===== config.mk =====
export PLATFORM = asap7
export DESIGN_NAME = dmem_arbiter
export DESIGN_NICKNAME = d
export VERILOG_FILES = /design/src/rtl/dmem_arbiter.sv
export SDC_FILE = /design/constraint.sdc
export NUM_CORES = 1
export LEC_CHECK = 0
export BUFFER_PORTS_ARGS = -buffer_cell BUFx2_ASAP7_75t_R
export CORE_MARGIN = 0.75
export CORE_UTILIZATION = 58
export CORNER = TC
export DETAILED_ROUTE_END_ITERATION = 10
export PLACE_DENSITY = 0.87
export SETUP_SLACK_MARGIN = 15.0
export SKIP_CTS_REPAIR_TIMING = 1
export SLEW_MARGIN = 20
export SYNTH_ARGS = -nofsm -noshare
export SYNTH_HDL_FRONTEND = slang
export SYNTH_SLANG_ARGS = --single-unit

===== constraint.sdc =====
# times in ps, capacitances in fF
create_clock -name clk -period 812 [get_ports clk]
set_input_delay 81.2 -clock clk [delete_from_list [all_inputs] [get_ports clk]]
set_output_delay 81.2 -clock clk [all_outputs]
set_load 1 [all_outputs]

===== src/rtl/dmem_arbiter.sv =====
// Round-robin arbiter for two 32-bit word requesters sharing one 8-bit data memory.
// Each word access becomes four big-endian byte beats; reads need one extra cycle to collect the last byte.
module dmem_arbiter #(
  parameter int ADDR_W = 5
) (
  input  logic              clk,
  input  logic              rst_n,
  input  logic [1:0]        req,
  input  logic [1:0]        we,
  input  logic [ADDR_W-1:0] addr0,
  input  logic [ADDR_W-1:0] addr1,
  input  logic [31:0]       wdata0,
  input  logic [31:0]       wdata1,
  output logic [1:0]        gnt,
  output logic [1:0]        done,
  output logic [31:0]       rdata,
  output logic              busy,
  output logic              mem_en,
  output logic              mem_we,
  output logic [ADDR_W-1:0] mem_addr,
  output logic [7:0]        mem_wdata,
  input  logic [7:0]        mem_rdata,
  output logic [1:0]        state_dbg
);

  typedef enum logic [1:0] {
    S_IDLE   = 2'd0,
    S_ACCESS = 2'd1,
    S_DRAIN  = 2'd2,
    S_RESP   = 2'd3
  } state_t;

  // Handshake: a port raises req and holds we/addr/wdata stable until gnt shows
  // it owns the bus; the fields are latched then, and done pulses for one cycle
  // when the word is finished. req is only looked at while the arbiter is idle.

  state_t              state_q, state_d;
  logic [1:0]          cnt_q, cnt_d;
  logic                last_q, last_d;
  logic [1:0]          gnt_q, gnt_d;
  logic [ADDR_W-1:0]   base_q, base_d;
  logic                we_q, we_d;
  logic [31:0]         wdata_q, wdata_d;
  logic [23:0]         shift_q, shift_d;
  logic [31:0]         rdata_q, rdata_d;
  logic                win;

  always_ff @(posedge clk or negedge rst_n) begin
    if (!rst_n) begin
      state_q <= S_IDLE;
      cnt_q   <= 2'd0;
      last_q  <= 1'b1;
      gnt_q   <= 2'b00;
      base_q  <= '0;
      we_q    <= 1'b0;
      wdata_q <= 32'd0;
      shift_q <= 24'd0;
      rdata_q <= 32'd0;
    end else begin
      state_q <= state_d;
      cnt_q   <= cnt_d;
      last_q  <= last_d;
      gnt_q   <= gnt_d;
      base_q  <= base_d;
      we_q    <= we_d;
      wdata_q <= wdata_d;
      shift_q <= shift_d;
      rdata_q <= rdata_d;
    end
  end

  always_comb begin
    state_d = state_q;
    cnt_d   = cnt_q;
    last_d  = last_q;
    gnt_d   = gnt_q;
    base_d  = base_q;
    we_d    = we_q;
    wdata_d = wdata_q;
    shift_d = shift_q;
    rdata_d = rdata_q;
    win     = 1'b0;

    case (state_q)
      S_IDLE: begin
        if (req != 2'b00) begin
          // On a tie the port that did not win last time goes first.
          win     = (req == 2'b11) ? ~last_q : req[1];
          last_d  = win;
          gnt_d   = win ? 2'b10 : 2'b01;
          base_d  = win ? addr1 : addr0;
          we_d    = win ? we[1] : we[0];
          wdata_d = win ? wdata1 : wdata0;
          cnt_d   = 2'd0;
          state_d = S_ACCESS;
        end
      end
      S_ACCESS: begin
        cnt_d = cnt_q + 2'd1;
        // mem_rdata now carries the byte addressed by the previous beat.
        if (!we_q) begin
          case (cnt_q)
            2'd1:    shift_d[23:16] = mem_rdata;
            2'd2:    shift_d[15:8]  = mem_rdata;
            2'd3:    shift_d[7:0]   = mem_rdata;
            default: ;
          endcase
        end
        if (cnt_q == 2'd3) begin
          state_d = we_q ? S_RESP : S_DRAIN;
        end
      end
      S_DRAIN: begin
        rdata_d = {shift_q, mem_rdata};
        state_d = S_RESP;
      end
      S_RESP: begin
        gnt_d   = 2'b00;
        state_d = S_IDLE;
      end
      default: begin
        state_d = S_IDLE;
        gnt_d   = 2'b00;
      end
    endcase
  end

  logic [7:0] beat_byte;

  always_comb begin
    beat_byte = 8'd0;
    case (cnt_q)
      2'd0: beat_byte = wdata_q[31:24];
      2'd1: beat_byte = wdata_q[23:16];
      2'd2: beat_byte = wdata_q[15:8];
      2'd3: beat_byte = wdata_q[7:0];
      default: ;
    endcase
  end

  // Memory-side outputs decode only registered state, never req.
  assign mem_en    = (state_q == S_ACCESS);
  assign mem_we    = mem_en & we_q;
  assign mem_addr  = mem_en ? (base_q + ADDR_W'(cnt_q)) : '0;
  assign mem_wdata = mem_en ? beat_byte : 8'd0;

  assign gnt       = gnt_q;
  assign done      = (state_q == S_RESP) ? gnt_q : 2'b00;
  assign rdata     = rdata_q;
  assign busy      = (state_q != S_IDLE);
  assign state_dbg = state_q;

endmodule

===== asap7_excerpts/config.mk =====
# Excerpt of asap7/config.mk
# The design's config.mk overrides what is set with ?=.
export DONT_USE_CELLS          = *x1p*_ASAP7* *xp*_ASAP7*
export DONT_USE_CELLS          += SDF* ICG*
export MIN_ROUTING_LAYER       ?= M2
export MIN_CLK_ROUTING_LAYER   ?= M4
export MAX_ROUTING_LAYER       ?= M7

===== asap7_excerpts/tech.lef =====
# Excerpt of asap7/lef/asap7_tech_1x_201209.lef
LAYER M2
  TYPE ROUTING ;
  DIRECTION HORIZONTAL ;
  WIDTH 0.018 ;
  PITCH 0.045 0.036 ;
END M2
LAYER M3
  TYPE ROUTING ;
  DIRECTION VERTICAL ;
  PITCH 0.036 ;
  WIDTH 0.018 ;
END M3
LAYER M4
  TYPE ROUTING ;
  DIRECTION HORIZONTAL ;
  PITCH 0.048 ;
  WIDTH 0.024 ;
END M4
LAYER M5
  TYPE ROUTING ;
  DIRECTION VERTICAL ;
  PITCH 0.048 ;
  WIDTH 0.024 ;
END M5
LAYER M6
  TYPE ROUTING ;
  DIRECTION HORIZONTAL ;
  PITCH 0.064 ;
  WIDTH 0.032 ;
END M6
LAYER M7
  TYPE ROUTING ;
  DIRECTION VERTICAL ;
  PITCH 0.064 ;
  WIDTH 0.032 ;
  TYPE ROUTING ;
  DIRECTION VERTICAL ;
END M7
# Excerpt of asap7/lef/asap7sc7p5t_28_R_1x_220121a.lef
SITE asap7sc7p5t
  CLASS CORE ;
  SIZE 0.054 BY 0.270 ;
END asap7sc7p5t

===== asap7_excerpts/setRC.tcl =====
# Excerpt of asap7/setRC.tcl
# Resistance in kohm and capacitance in fF, per um of wire. Final timing uses extracted values instead.
set_layer_rc -layer M2 -resistance 4.62311E-02 -capacitance 1.84542E-01
set_layer_rc -layer M3 -resistance 3.63251E-02 -capacitance 1.53955E-01
set_layer_rc -layer M4 -resistance 2.03083E-02 -capacitance 1.89434E-01
set_layer_rc -layer M5 -resistance 1.93005E-02 -capacitance 1.71593E-01
set_layer_rc -layer M6 -resistance 1.18619E-02 -capacitance 1.76146E-01
set_layer_rc -layer M7 -resistance 1.25311E-02 -capacitance 1.47030E-01
set_wire_rc -signal -resistance 3.23151E-02 -capacitance 1.73323E-01
set_wire_rc -clock -resistance 5.13971E-02 -capacitance 1.44549E-01

===== asap7_excerpts/cells.lib =====
/* Excerpt of the cell library that the flow read, with its values unchanged. It holds, for a
   selection of cell families, the type with the most instances after synthesis (run 1). It also
   covers part of the worst setup path after synthesis (run 1). Some of that path's arcs have their
   delay table, with only the index points near the path's slews and loads. All files have the units
   and conditions of the first. Everything else is left out. */
/* asap7/lib/NLDM/asap7sc7p5t_INVBUF_RVT_TT_nldm_220122.lib.gz */
library (asap7sc7p5t_INVBUF_RVT_TT_nldm_211120) {
  delay_model : table_lookup;
  capacitive_load_unit (1,ff);
  leakage_power_unit : "1pW";
  time_unit : "1ps";
  voltage_unit : "1V";
  nom_temperature : 25;
  nom_voltage : 0.7;
  operating_conditions (PVT_0P7V_25C) {
    process : 1;
    temperature : 25;
    voltage : 0.7;
  }
  lu_table_template (delay_template_7x7_x1) {
    variable_1 : input_net_transition;
    variable_2 : total_output_net_capacitance;
  }
  cell (BUFx2_ASAP7_75t_R) {
    area : 0.0729;
    pin (Y) {
      direction : output;
      function : "A";
      timing () {
        related_pin : "A";
        timing_sense : positive_unate;
        timing_type : combinational;
        cell_fall (delay_template_7x7_x1) {
          index_1 ("20, 40, 80");
          index_2 ("2.88, 5.76");
          values ( \
            "26.8191, 32.0155", \
            "33.4216, 38.7057", \
            "42.5447, 48.1008" \
          );
        }
      }
    }
    pin (A) {
      direction : input;
      capacitance : 0.534279;
    }
  }
  cell (INVx1_ASAP7_75t_R) {
    area : 0.04374;
    leakage_power () {
      value : 51.1588;
    }
    pin (Y) {
      direction : output;
      function : "!A";
      timing () {
        related_pin : "A";
        timing_sense : negative_unate;
        timing_type : combinational;
        cell_fall (delay_template_7x7_x1) {
          index_1 ("40, 80, 160");
          index_2 ("0.72, 1.44, 2.88");
          values ( \
            "13.269, 17.8226, 24.5832", \
            "17.3575, 23.7179, 33.1966", \
            "22.5185, 31.2389, 44.3655" \
          );
        }
      }
    }
    pin (A) {
      direction : input;
      capacitance : 0.619928;
    }
  }
}
/* asap7/lib/NLDM/asap7sc7p5t_SEQ_RVT_TT_nldm_220123.lib */
library (asap7sc7p5t_SEQ_RVT_TT_nldm_220123) {
  lu_table_template (delay_template_7x7) {
    variable_1 : input_net_transition;
    variable_2 : total_output_net_capacitance;
  }
  cell (DFFASRHQNx1_ASAP7_75t_R) {
    area : 0.37908;
    leakage_power () {
      value : 288.555;
    }
    pin (QN) {
      direction : output;
      function : "IQN";
      timing () {
        related_pin : "CLK";
        timing_sense : non_unate;
        timing_type : rising_edge;
        cell_fall (delay_template_7x7) {
          index_1 ("5, 10");
          index_2 ("2.88, 5.76, 11.52");
          values ( \
            "67.2161, 80.6453, 102.26", \
            "68.9454, 82.3745, 103.994" \
          );
        }
      }
    }
    pin (CLK) {
      direction : input;
      capacitance : 0.462899;
    }
    pin (D) {
      direction : input;
      capacitance : 0.561679;
    }
    pin (RESETN) {
      direction : input;
      capacitance : 0.73979;
    }
    pin (SETN) {
      direction : input;
      capacitance : 1.07945;
    }
    ff (IQN,IQNN) {
      clear : "!SETN";
      clocked_on : "CLK";
      next_state : "!D";
      preset : "!RESETN";
    }
  }
}
/* asap7/lib/NLDM/asap7sc7p5t_SIMPLE_RVT_TT_nldm_211120.lib.gz */
library (asap7sc7p5t_SIMPLE_RVT_TT_nldm_211120) {
  lu_table_template (delay_template_7x7_x1) {
    variable_1 : input_net_transition;
    variable_2 : total_output_net_capacitance;
  }
  cell (AND2x2_ASAP7_75t_R) {
    area : 0.08748;
    pin (Y) {
      direction : output;
      function : "(A * B)";
      timing () {
        related_pin : "B";
        timing_sense : positive_unate;
        timing_type : combinational;
        cell_rise (delay_template_7x7_x1) {
          index_1 ("5, 10, 20");
          index_2 ("1.44, 2.88");
          values ( \
            "19.3874, 22.9997", \
            "21.042, 24.6474", \
            "24.0901, 27.6689" \
          );
        }
      }
    }
    pin (A) {
      direction : input;
      capacitance : 0.483326;
    }
    pin (B) {
      direction : input;
      capacitance : 0.526322;
    }
  }
  cell (NAND2x1_ASAP7_75t_R) {
    area : 0.08748;
    leakage_power () {
      value : 91.2355;
    }
    pin (Y) {
      direction : output;
      function : "(!A) + (!B)";
    }
    pin (A) {
      direction : input;
      capacitance : 0.990183;
    }
    pin (B) {
      direction : input;
      capacitance : 0.990331;
    }
  }
  cell (OR3x1_ASAP7_75t_R) {
    area : 0.08748;
    pin (Y) {
      direction : output;
      function : "(A) + (B) + (C)";
      timing () {
        related_pin : "C";
        timing_sense : positive_unate;
        timing_type : combinational;
        cell_fall (delay_template_7x7_x1) {
          index_1 ("20, 40");
          index_2 ("0.72, 1.44");
          values ( \
            "31.1625, 34.7543", \
            "34.8504, 38.4776" \
          );
        }
      }
    }
    pin (A) {
      direction : input;
      capacitance : 0.591509;
    }
    pin (B) {
      direction : input;
      capacitance : 0.553062;
    }
    pin (C) {
      direction : input;
      capacitance : 0.553348;
    }
  }
}

* After elaboration in Yosys (flattened, before gate mapping)
Index checks and enable logic that the tools add are counted.
** Operators by class
- Div/mod/pow operators :: 0
- $lt $le $gt $ge :: 0
- Muxes and demuxes :: 17
- Shifts and indexed selects :: 0
- Equality and inequality tests :: 9
- Bitwise operators :: 3
- Add/subtract/negate cells :: 2
- $mul :: 0
- Reductions and logical operators :: 13
** Operators by type and width (number)
- two-way mux 32 bit :: 1
- one-hot mux 8 bit (4 select lines) :: 1
- two-way mux 2 bit :: 6
- equality test 2 bit, second input constant :: 5
- two-way mux 5 bit :: 2
- AND reduction 3 bit :: 3
- two-way mux 8 bit :: 1
- one-hot mux 2 bit (2 select lines) :: 2
- one-hot mux 2 bit (4 select lines) :: 1
- AND reduction 2 bit :: 4
- nonzero test 2 bit :: 4
- adder 5 x 2 -> 5 bit :: 1
- equality test 2 x 1 -> 1 bit, second input constant :: 2
- zero test 2 bit :: 2
- two-way mux 1 bit :: 3
- adder 2 x 1 -> 2 bit, second input constant :: 1
- != test 2 x 1 -> 1 bit, second input constant :: 1
- != test 2 bit, second input constant :: 1
- NOT 1 bit :: 2
- AND 1 bit :: 1
** Word-level totals
- Flip-flop bits (word level) :: 101
- Memories :: 0
- Latch bits :: 0
- Memory bits (writable) :: 0
- Bits in read-only memories :: 0
- Word-level logic and storage cells :: 55

* Depth between registers and ports, before layout
Gate-level depths: netlist (run 1).
- Depth in word-level cells :: 5
- Mapped depth :: 8
- Mapped depth without buffers :: 6

* Least setup slack after synthesis (run 1)
Ideal clock, no wire load.
- Kind :: register to output
- Start point :: register cnt_q[0]
- End point :: output mem_addr[4]
- Arrival :: 265.2 ps
- Buffers on the path :: 1
- Slack :: 465.6 ps
- Cell stages (with the launch flop) :: 8
- Cells stage by stage :: DFFASRHQNx1 BUFx2 OR2x2 FAx1 INVx1 OR3x1 XNOR2x2 AND2x2
** On the way
- Longest elaborated chain between the ends :: 2
** Ends and longest elaborated chain
- from (decl) :: RTL line 38 : logic [1:0] cnt_q, cnt_d;
- from (signal assigned) :: RTL line 61 : cnt_q <= cnt_d;
- adder 5 x 2 -> 5 bit :: RTL line 144 : assign mem_addr = mem_en ? (base_q + ADDR_W'(cnt_q)) : '0;
- two-way mux 5 bit :: RTL line 144
- to (decl) :: RTL line 20 : output logic [ADDR_W-1:0] mem_addr,
No other way between the ends.

* Final worst setup path (run 1)
Same ends and word-level chain as after synthesis.

* Use of the excerpt's cells after synthesis (run 1)
** Cells by type
- DFFASRHQNx1 :: number 101, total area 38.287 um^2
- INVx1 :: number 80, total area 3.499 um^2
- NAND2x1 :: number 43, total area 3.762 um^2
- BUFx2 :: number 26, total area 1.895 um^2
- AND2x2 :: number 3, total area 0.262 um^2
- OR3x1 :: number 3, total area 0.262 um^2
- other types (21) :: number 194, total area 23.066 um^2
- all cells :: number 450, total area 71.034 um^2

* Cell delays on the worst setup path before layout (run 1)
Ideal clock, no wire load.
** Launch
- Kind :: register to output
- Launch clock arrival :: 0.0 ps
** Arc by arc
- DFFASRHQNx1 :: timing arc CLK -> QN, edge in and out rise -> fall, input slew 0.0 ps, output load 3.23 fF, cell delay 67.1 ps, output arrival 67.1 ps
- BUFx2 :: timing arc A -> Y, edge in and out fall -> fall, input slew 40.4 ps, output load 5.74 fF, cell delay 38.8 ps, output arrival 105.9 ps
- OR2x2 :: timing arc B -> Y, edge in and out fall -> fall, input slew 24.2 ps, output load 1.49 fF, cell delay 28.7 ps, output arrival 134.6 ps
- FAx1 :: timing arc CI -> CON, edge in and out fall -> rise, input slew 11.8 ps, output load 1.77 fF, cell delay 29.1 ps, output arrival 163.7 ps
- INVx1 :: timing arc A -> Y, edge in and out rise -> fall, input slew 55.4 ps, output load 1.14 fF, cell delay 17.9 ps, output arrival 181.6 ps
- OR3x1 :: timing arc C -> Y, edge in and out fall -> fall, input slew 20.0 ps, output load 1.38 fF, cell delay 34.4 ps, output arrival 216.0 ps
- XNOR2x2 :: timing arc B -> Y, edge in and out fall -> rise, input slew 16.7 ps, output load 0.53 fF, cell delay 29.6 ps, output arrival 245.7 ps
- AND2x2 :: timing arc B -> Y, edge in and out rise -> rise, input slew 8.7 ps, output load 1.00 fF, cell delay 19.5 ps, output arrival 265.2 ps
** At the end point
- Arrival :: 265.2 ps
- Data required time :: 730.8 ps
- Slack :: 465.6 ps

==> results.tsv, run 1 <==
metric	value	unit
status	finished clean	
number of global-route vias before repair	5038	
CP max stage cell	DFFASRHQNx1	
clock root cell	BUFx4	
simple-gate share of the synthesized area	0.120	
sw frac	0.359	
most common cell after layout, fill and taps aside	BUFx2	
# diodes	0	
width of the die	12.6	um
xor-xnor portion of the synthesized cell area	0.00452	
worst path cell trace	BUFx3 -> OR2x2 -> FAx1 -> INVx1 -> OR3x1 -> XNOR2x2 -> AND2x2 -> BUFx2	
WL M4	186	um
grt ovf	0	
crit share post-route	0.583	
crit-path leading delay family	simple AND/OR/NAND/NOR gates	
largest net degree at the start of global routing	80	
Core Footprint	119	sq um
layout cell share with drive strength beyond 1	0.395	
row count	40	
I/O pins	142	
GR peak layer	M2	
setup tns final	0	ps
M2 Wirelength	465	um
drt drc	0	
worst-margin pin slew	159	ps
switching power	0.266	mW
cell area after synthesis	71.0	sq um
net count reported at finish	763	
most frequent cells in the layout	BUFx2, DFFASRHQNx1, TIEHIx1	
TritonCTS clock tree	built	
1st-iter DRT viols	150	
drt pass-1 iters	4	
Lkg Pwr	55.4	nW
cells after synthesis	450	
Slew Limit Fails	0	
Startpoint Class	flop	
adder-cell share of the synthesized area	0.00287	
CTS buffer count	9	
RSZ-0062 raised after global routing	false	
maximum fanout along the worst path	42	
required time of the critical path	731	ps
Total Routing Usage GR	0.110	
worst hold-check path type	primary input to asynchronous set/reset pin	
Int Pwr	0.476	mW
Compound-Gate Fraction of Synth Area	0.235	
Setup Crit Path Kind	flop to primary output	
Clock Sinks	101	
peak supply drop	0.00416	V
Seq cells post-synth	101	
area of the die	158	sq um
initial core utilization	0.597	
placed insts	739	
Layout Skew	4.92	ps
Reg clk slew, reported paths	29	ps
Global Route M4 Usage	0.0382	
Die H	12.6	um
critical path's largest stage delay	60	ps
largest family of logic cells by synthesized area	compound AO/OA/AOI/OAI gates	
Pwr per Cell Area	8440	nW/um^2
fin cells	759	
DR WL/cell	1.93	um
first-pass GRT wire length	2.33	mm
Layout area overhead	23.7	%
grt M3 use	0.224	
Worst slew margin	0.502	
worst setup margin	339	ps
Reg power frac	0.413	
maximum capacitance violations	0	
Vias/cell	7.01	
WL final	1.46	mm
Via Count	5319	
Port Buffers	141	
Area after DPL	85.1	sq um
M2 GRT Util	0.240	
setup slack at placement	419	ps
M3 wire length	745	um
Comb pwr share	0.480	
synth unique cells	27	
Worst Hold Slack	12.3	ps
H-tree depth	3	
f_max	2.11	GHz
WP data arrival	392	ps
Buf+Inv Stages, Crit Path	3	
dpl hpwl	1.06	mm
synth warn	1	
Hold Vio Cnt, Final	0	
latest clock arrival within the worst-skew pair	67	ps
final setup vio count	0	
routability cong.	0.592	
Seq/Total Area, Yosys	0.539	
Avg Inst Size Synth	0.158	sq um
Antenna Violating Nets Remaining	0	
design area	87.8	sq um
Clock Power Share	0.107	
clock buffer depth	2	
fin crit period	473	ps
CP endpoint kind	primary output	
flip-flops by register name (all words and copies together) (netlist names):
name       cells
wdata_q       32
last_q         1
we_q           1
base_q         5
cnt_q          2
gnt            2
state_dbg      2
shift_q       24
rdata         32
power by group through the flow:
stage                     combinational (mW)  clock, mW  sequential, mW
after floorplan                        0.289          0           0.301
after global placement                 0.345          0           0.309
after detailed placement               0.351          0           0.311
after CTS                              0.352     0.0797           0.306
after global routing                   0.373     0.0838           0.311
final                                  0.356     0.0796           0.306
area by class of cell:
cell class | instances | area, sq um
sequential | 101 | 38.3
fill | 582 | 31.1
multi-input combinational | 231 | 25.8
timing repair buffer | 149 | 11.6
tie | 101 | 4.42
inverter | 81 | 3.60
tap | 80 | 2.33
clock buffer | 10 | 1.09
clock inverter | 6 | 0.758
synth_stat cells:
| cell type | count | area (sq um) |
|---|---|---|
| AND2x2 | 3 | 0.262 |
| AND2x4 | 1 | 0.146 |
| AND3x1 | 36 | 3.15 |
| AO21x1 | 14 | 1.22 |
| AO222x2 | 38 | 6.65 |
| AOI21x1 | 24 | 2.80 |
| BUFx12f | 2 | 0.525 |
| BUFx2 | 26 | 1.90 |
| BUFx3 | 4 | 0.350 |
| BUFx4f | 1 | 0.117 |
| BUFx6f | 3 | 0.437 |
| DFFASRHQNx1 | 101 | 38.3 |
| FAx1 | 1 | 0.204 |
| INVx1 | 80 | 3.50 |
| INVx5 | 1 | 0.102 |
| NAND2x1 | 43 | 3.76 |
| NOR2x1 | 3 | 0.262 |
| OA211x2 | 18 | 2.10 |
| OA21x2 | 37 | 3.78 |
| OAI22x1 | 1 | 0.146 |
| OR2x2 | 3 | 0.262 |
| OR3x1 | 3 | 0.262 |
| OR4x1 | 1 | 0.102 |
| OR5x1 | 3 | 0.350 |
| TIEHIx1 | 1 | 0.0437 |
| XNOR2x2 | 1 | 0.160 |
| XOR2x2 | 1 | 0.160 |
logic make-up (layout without fill, tap and decap cells):
kind of cell / Yosys count / count (layout)
buffers and inverters: 117 / 246
adder cells (fa/ha/maj): 1 / 1
AND/OR/NAND/NOR: 96 / 96
XOR/XNOR: 2 / 2
other: 1 / 101
AO/OA/AOI/OAI: 132 / 132
flip-flops: 101 / 101
routing by layer:
metal / vias up / part of all wire
M7: - / 0
M6: 0 / 0
M5: 0 / 0.046
M4: 92 / 0.13
M3: 489 / 0.51
M2: 2843 / 0.32
M1: 1895 / -
worst register-to-register path: cells and delay by family (launching register included):
kind,cells,stage delay [ps]
DFF,1,112
AOI/OAI and AO/OA,1,27
buffers and inverters,1,55
and+or+nand+nor,2,137
path summary, 6_finish.rpt:
| check | depth (start not counted) | slack (ps) | to | from |
|---|---|---|---|---|
| min in group clk | 2 | 35 | wdata_q[2] | wdata1[2] |
| hold / removal | 1 | 12 | gnt[1] | rst_n |
| hold reg to reg | 1 | 57 | rdata[16] | rdata[16] |
| max in group asynchronous | 4 | 630 | rdata[9] | rst_n |
| setup / recovery | 8 | 339 | mem_addr[4] | cnt_q[0] |
| setup reg to reg | 4 | 464 | shift_q[17] | cnt_q[1] |
metrics by stage:
stage,utilization,power [mW]
after floorplan,-,0.590
after global placement,0.715,0.654
after detailed placement,0.715,0.662
after CTS,0.731,0.738
after global routing,0.738,0.767
final,0.738,0.741
Note: power is estimated with default switching activity, not from simulation.
==> inputs of run 2 (changes only) <==
Settings changed: CORE_UTILIZATION 58 to 49, PLACE_DENSITY 0.87 to 0.78.
Clock period 812 ps to 410 ps, I/O delays scaled along.
==> run 2 against run 1 <==
Against the previous run: register-to-register slack got worse by 390 ps; design area is 7.0% higher; sequential share of layout area decreased by 2.8 points; flip-flop and latch count unchanged; via count increased by 4.6%; routed wire length grew 5.9%; first-iteration DRC count up 17%; critical path depth decreased by 3; clock-buffer cell count is 3 higher; hold slack got worse by 1.5 ps; utilization is 7.8 points lower; critical path type unchanged; highest routed layer unchanged.
==> results.tsv, run 2 (same netlist as run 1, synthesis figures left out) <==
metric	value	unit	change
fin crit period	370	ps	
final setup vio count	0		unchanged
Layout Skew	5.37	ps	+0.454 ps
worst-margin pin slew	200	ps	+40.8 ps
reg2reg start	state_dbg[0]		
Total Routing Usage GR	0.0992		-0.0109
routability cong.	0.569		-4.0%
WL final	1.55	mm	+5.9%
Die H	13.5	um	+7.8%
Worst slew margin	0.375		-0.127
layout cell share with drive strength beyond 1	0.461		+0.0666
maximum capacitance violations	0		unchanged
crit share post-route	0.902		
Vias/cell	6.54		-6.7%
Pwr per Cell Area	16700	nW/um^2	+97%
status	finished clean		
dpl hpwl	1.06	mm	+0.52%
I/O pins	142		unchanged
1st-iter DRT viols	175		+17%
Reg2Reg Capture Point	wdata_q[24]		
required time of the critical path	369	ps	-362 ps
reg2reg path depth	4		unchanged
latest clock arrival within the worst-skew pair	69	ps	+2 ps
row count	44		+10%
initial core utilization	0.499		-0.0983
Slew Limit Fails	0		unchanged
DR WL/cell	1.82	um	-5.5%
setup tns final	0	ps	unchanged
Via Count	5563		+4.6%
Setup Crit Path Kind	flop to primary output		
f_max	2.70	GHz	
Core Footprint	142	sq um	+20%
net count reported at finish	847		+11%
most common cell after layout, fill and taps aside	BUFx2		
first-pass GRT wire length	2.29	mm	-1.8%
H-tree depth	3		unchanged
# diodes	0		unchanged
peak supply drop	0.00446	V	+7.2%
number of global-route vias before repair	4874		-3.3%
grt ovf	0		unchanged
Reg2Reg Setup Slack	76	ps	-388 ps
width of the die	13.5	um	+7.8%
CTS buffer count	9		unchanged
clock buffer depth	2		unchanged
Port Buffers	141		unchanged
RSZ-0062 raised after global routing	false		
Layout area overhead	32.3	%	
clock root cell	BUFx4		
Tot Pwr	1.57	mW	+110%
worst hold-check path type	primary input to asynchronous set/reset pin		
CP Launch Point	state_dbg[0]		
Reg clk slew, reported paths	29	ps	about the same
TritonCTS clock tree	built		
most frequent cells in the layout	BUFx2, DFFASRHQNx1, TIEHIx1		
Lkg Pwr	60.8	nW	+9.8%
largest net degree at the start of global routing	62		-23%
drt pass-1 iters	4		unchanged
Clock Sinks	101		unchanged
CP endpoint kind	primary output		
Hold Vio Cnt, Final	0		unchanged
Antenna Violating Nets Remaining	0		unchanged
drt drc	0		unchanged
maximum fanout along the worst path	13		-69%
area of the die	183	sq um	+16%
Startpoint Class	flop		
WP data arrival	329	ps	-63 ps
==> run 2: cell types whose count changed in the layout (fill, tap and decap cells not counted), sizes merged <==
cell,before,now
BUF,159,246
INV,86,83
==> run 2: worst max-delay path: stages (launching register included) <==
cell and delay (ps):
DFFASRHQNx1 99, INVx1 44, AND2x2 47, OA21x2 29, OA21x2 21, BUFx2 19
==> run 2: power by group <==
| part | switching, mW | internal (mW) |
|---|---|---|
| Clock | 0.0969 | 0.0821 |
| Sequential | 0.104 | 0.503 |
| Combinational | 0.341 | 0.439 |
==> run 2: cell type report <==
class / count / area (sq um)
Tie cell: 101 / 4.42
Timing Repair Buffer: 233 / 17.2
Sequential cell: 101 / 38.3
Clock buffer: 13 / 1.71
Inverter: 81 / 3.60
Tap cell: 88 / 2.57
Fill cell: 664 / 48.4
Multi-Input combinational cell: 231 / 25.8
Clock inverter: 3 / 0.467
==> run 2: worst max-delay path by stage <==
stage | endpoint | cells past startpoint
2_1_floorplan | mem_addr[4] | 7
3_3_place_gp | shift_q[21] | 4
3_5_place_dp | shift_q[20] | 4
4_1_cts | mem_addr[4] | 6
5_1_grt | mem_addr[2] | 5
6_report | mem_addr[2] | 5
==> run 2: through the flow <==
stage / instance area (sq um) / setup WS, ps / utilization / hold slack [ps] / cells
floorplan: 75.4 / 104 / - / 14.3 / 550
global placement: 85.4 / 81.3 / 0.600 / 58.0 / 748
CTS: 87.6 / 15.5 / 0.615 / -6.45 / 764
detailed placement: 85.4 / 71.7 / 0.600 / 58.0 / 748
global route: 94.0 / 25.6 / 0.660 / 8.07 / 851
finish: 94.0 / 40.3 / 0.660 / 10.8 / 851
==> run 2: per-layer routing <==
layer | up-vias | routed length [um] | global-route usage | part of all wire
M1 | 2063 | - | - | -
M2 | 2996 | 523 | 0.235 | 0.34
M3 | 422 | 766 | 0.186 | 0.49
M4 | 82 | 189 | 0.0357 | 0.12
M5 | 0 | 72 | 0.0334 | 0.046
M6 | 0 | 0 | 0 | 0
M7 | - | 0 | 0 | 0
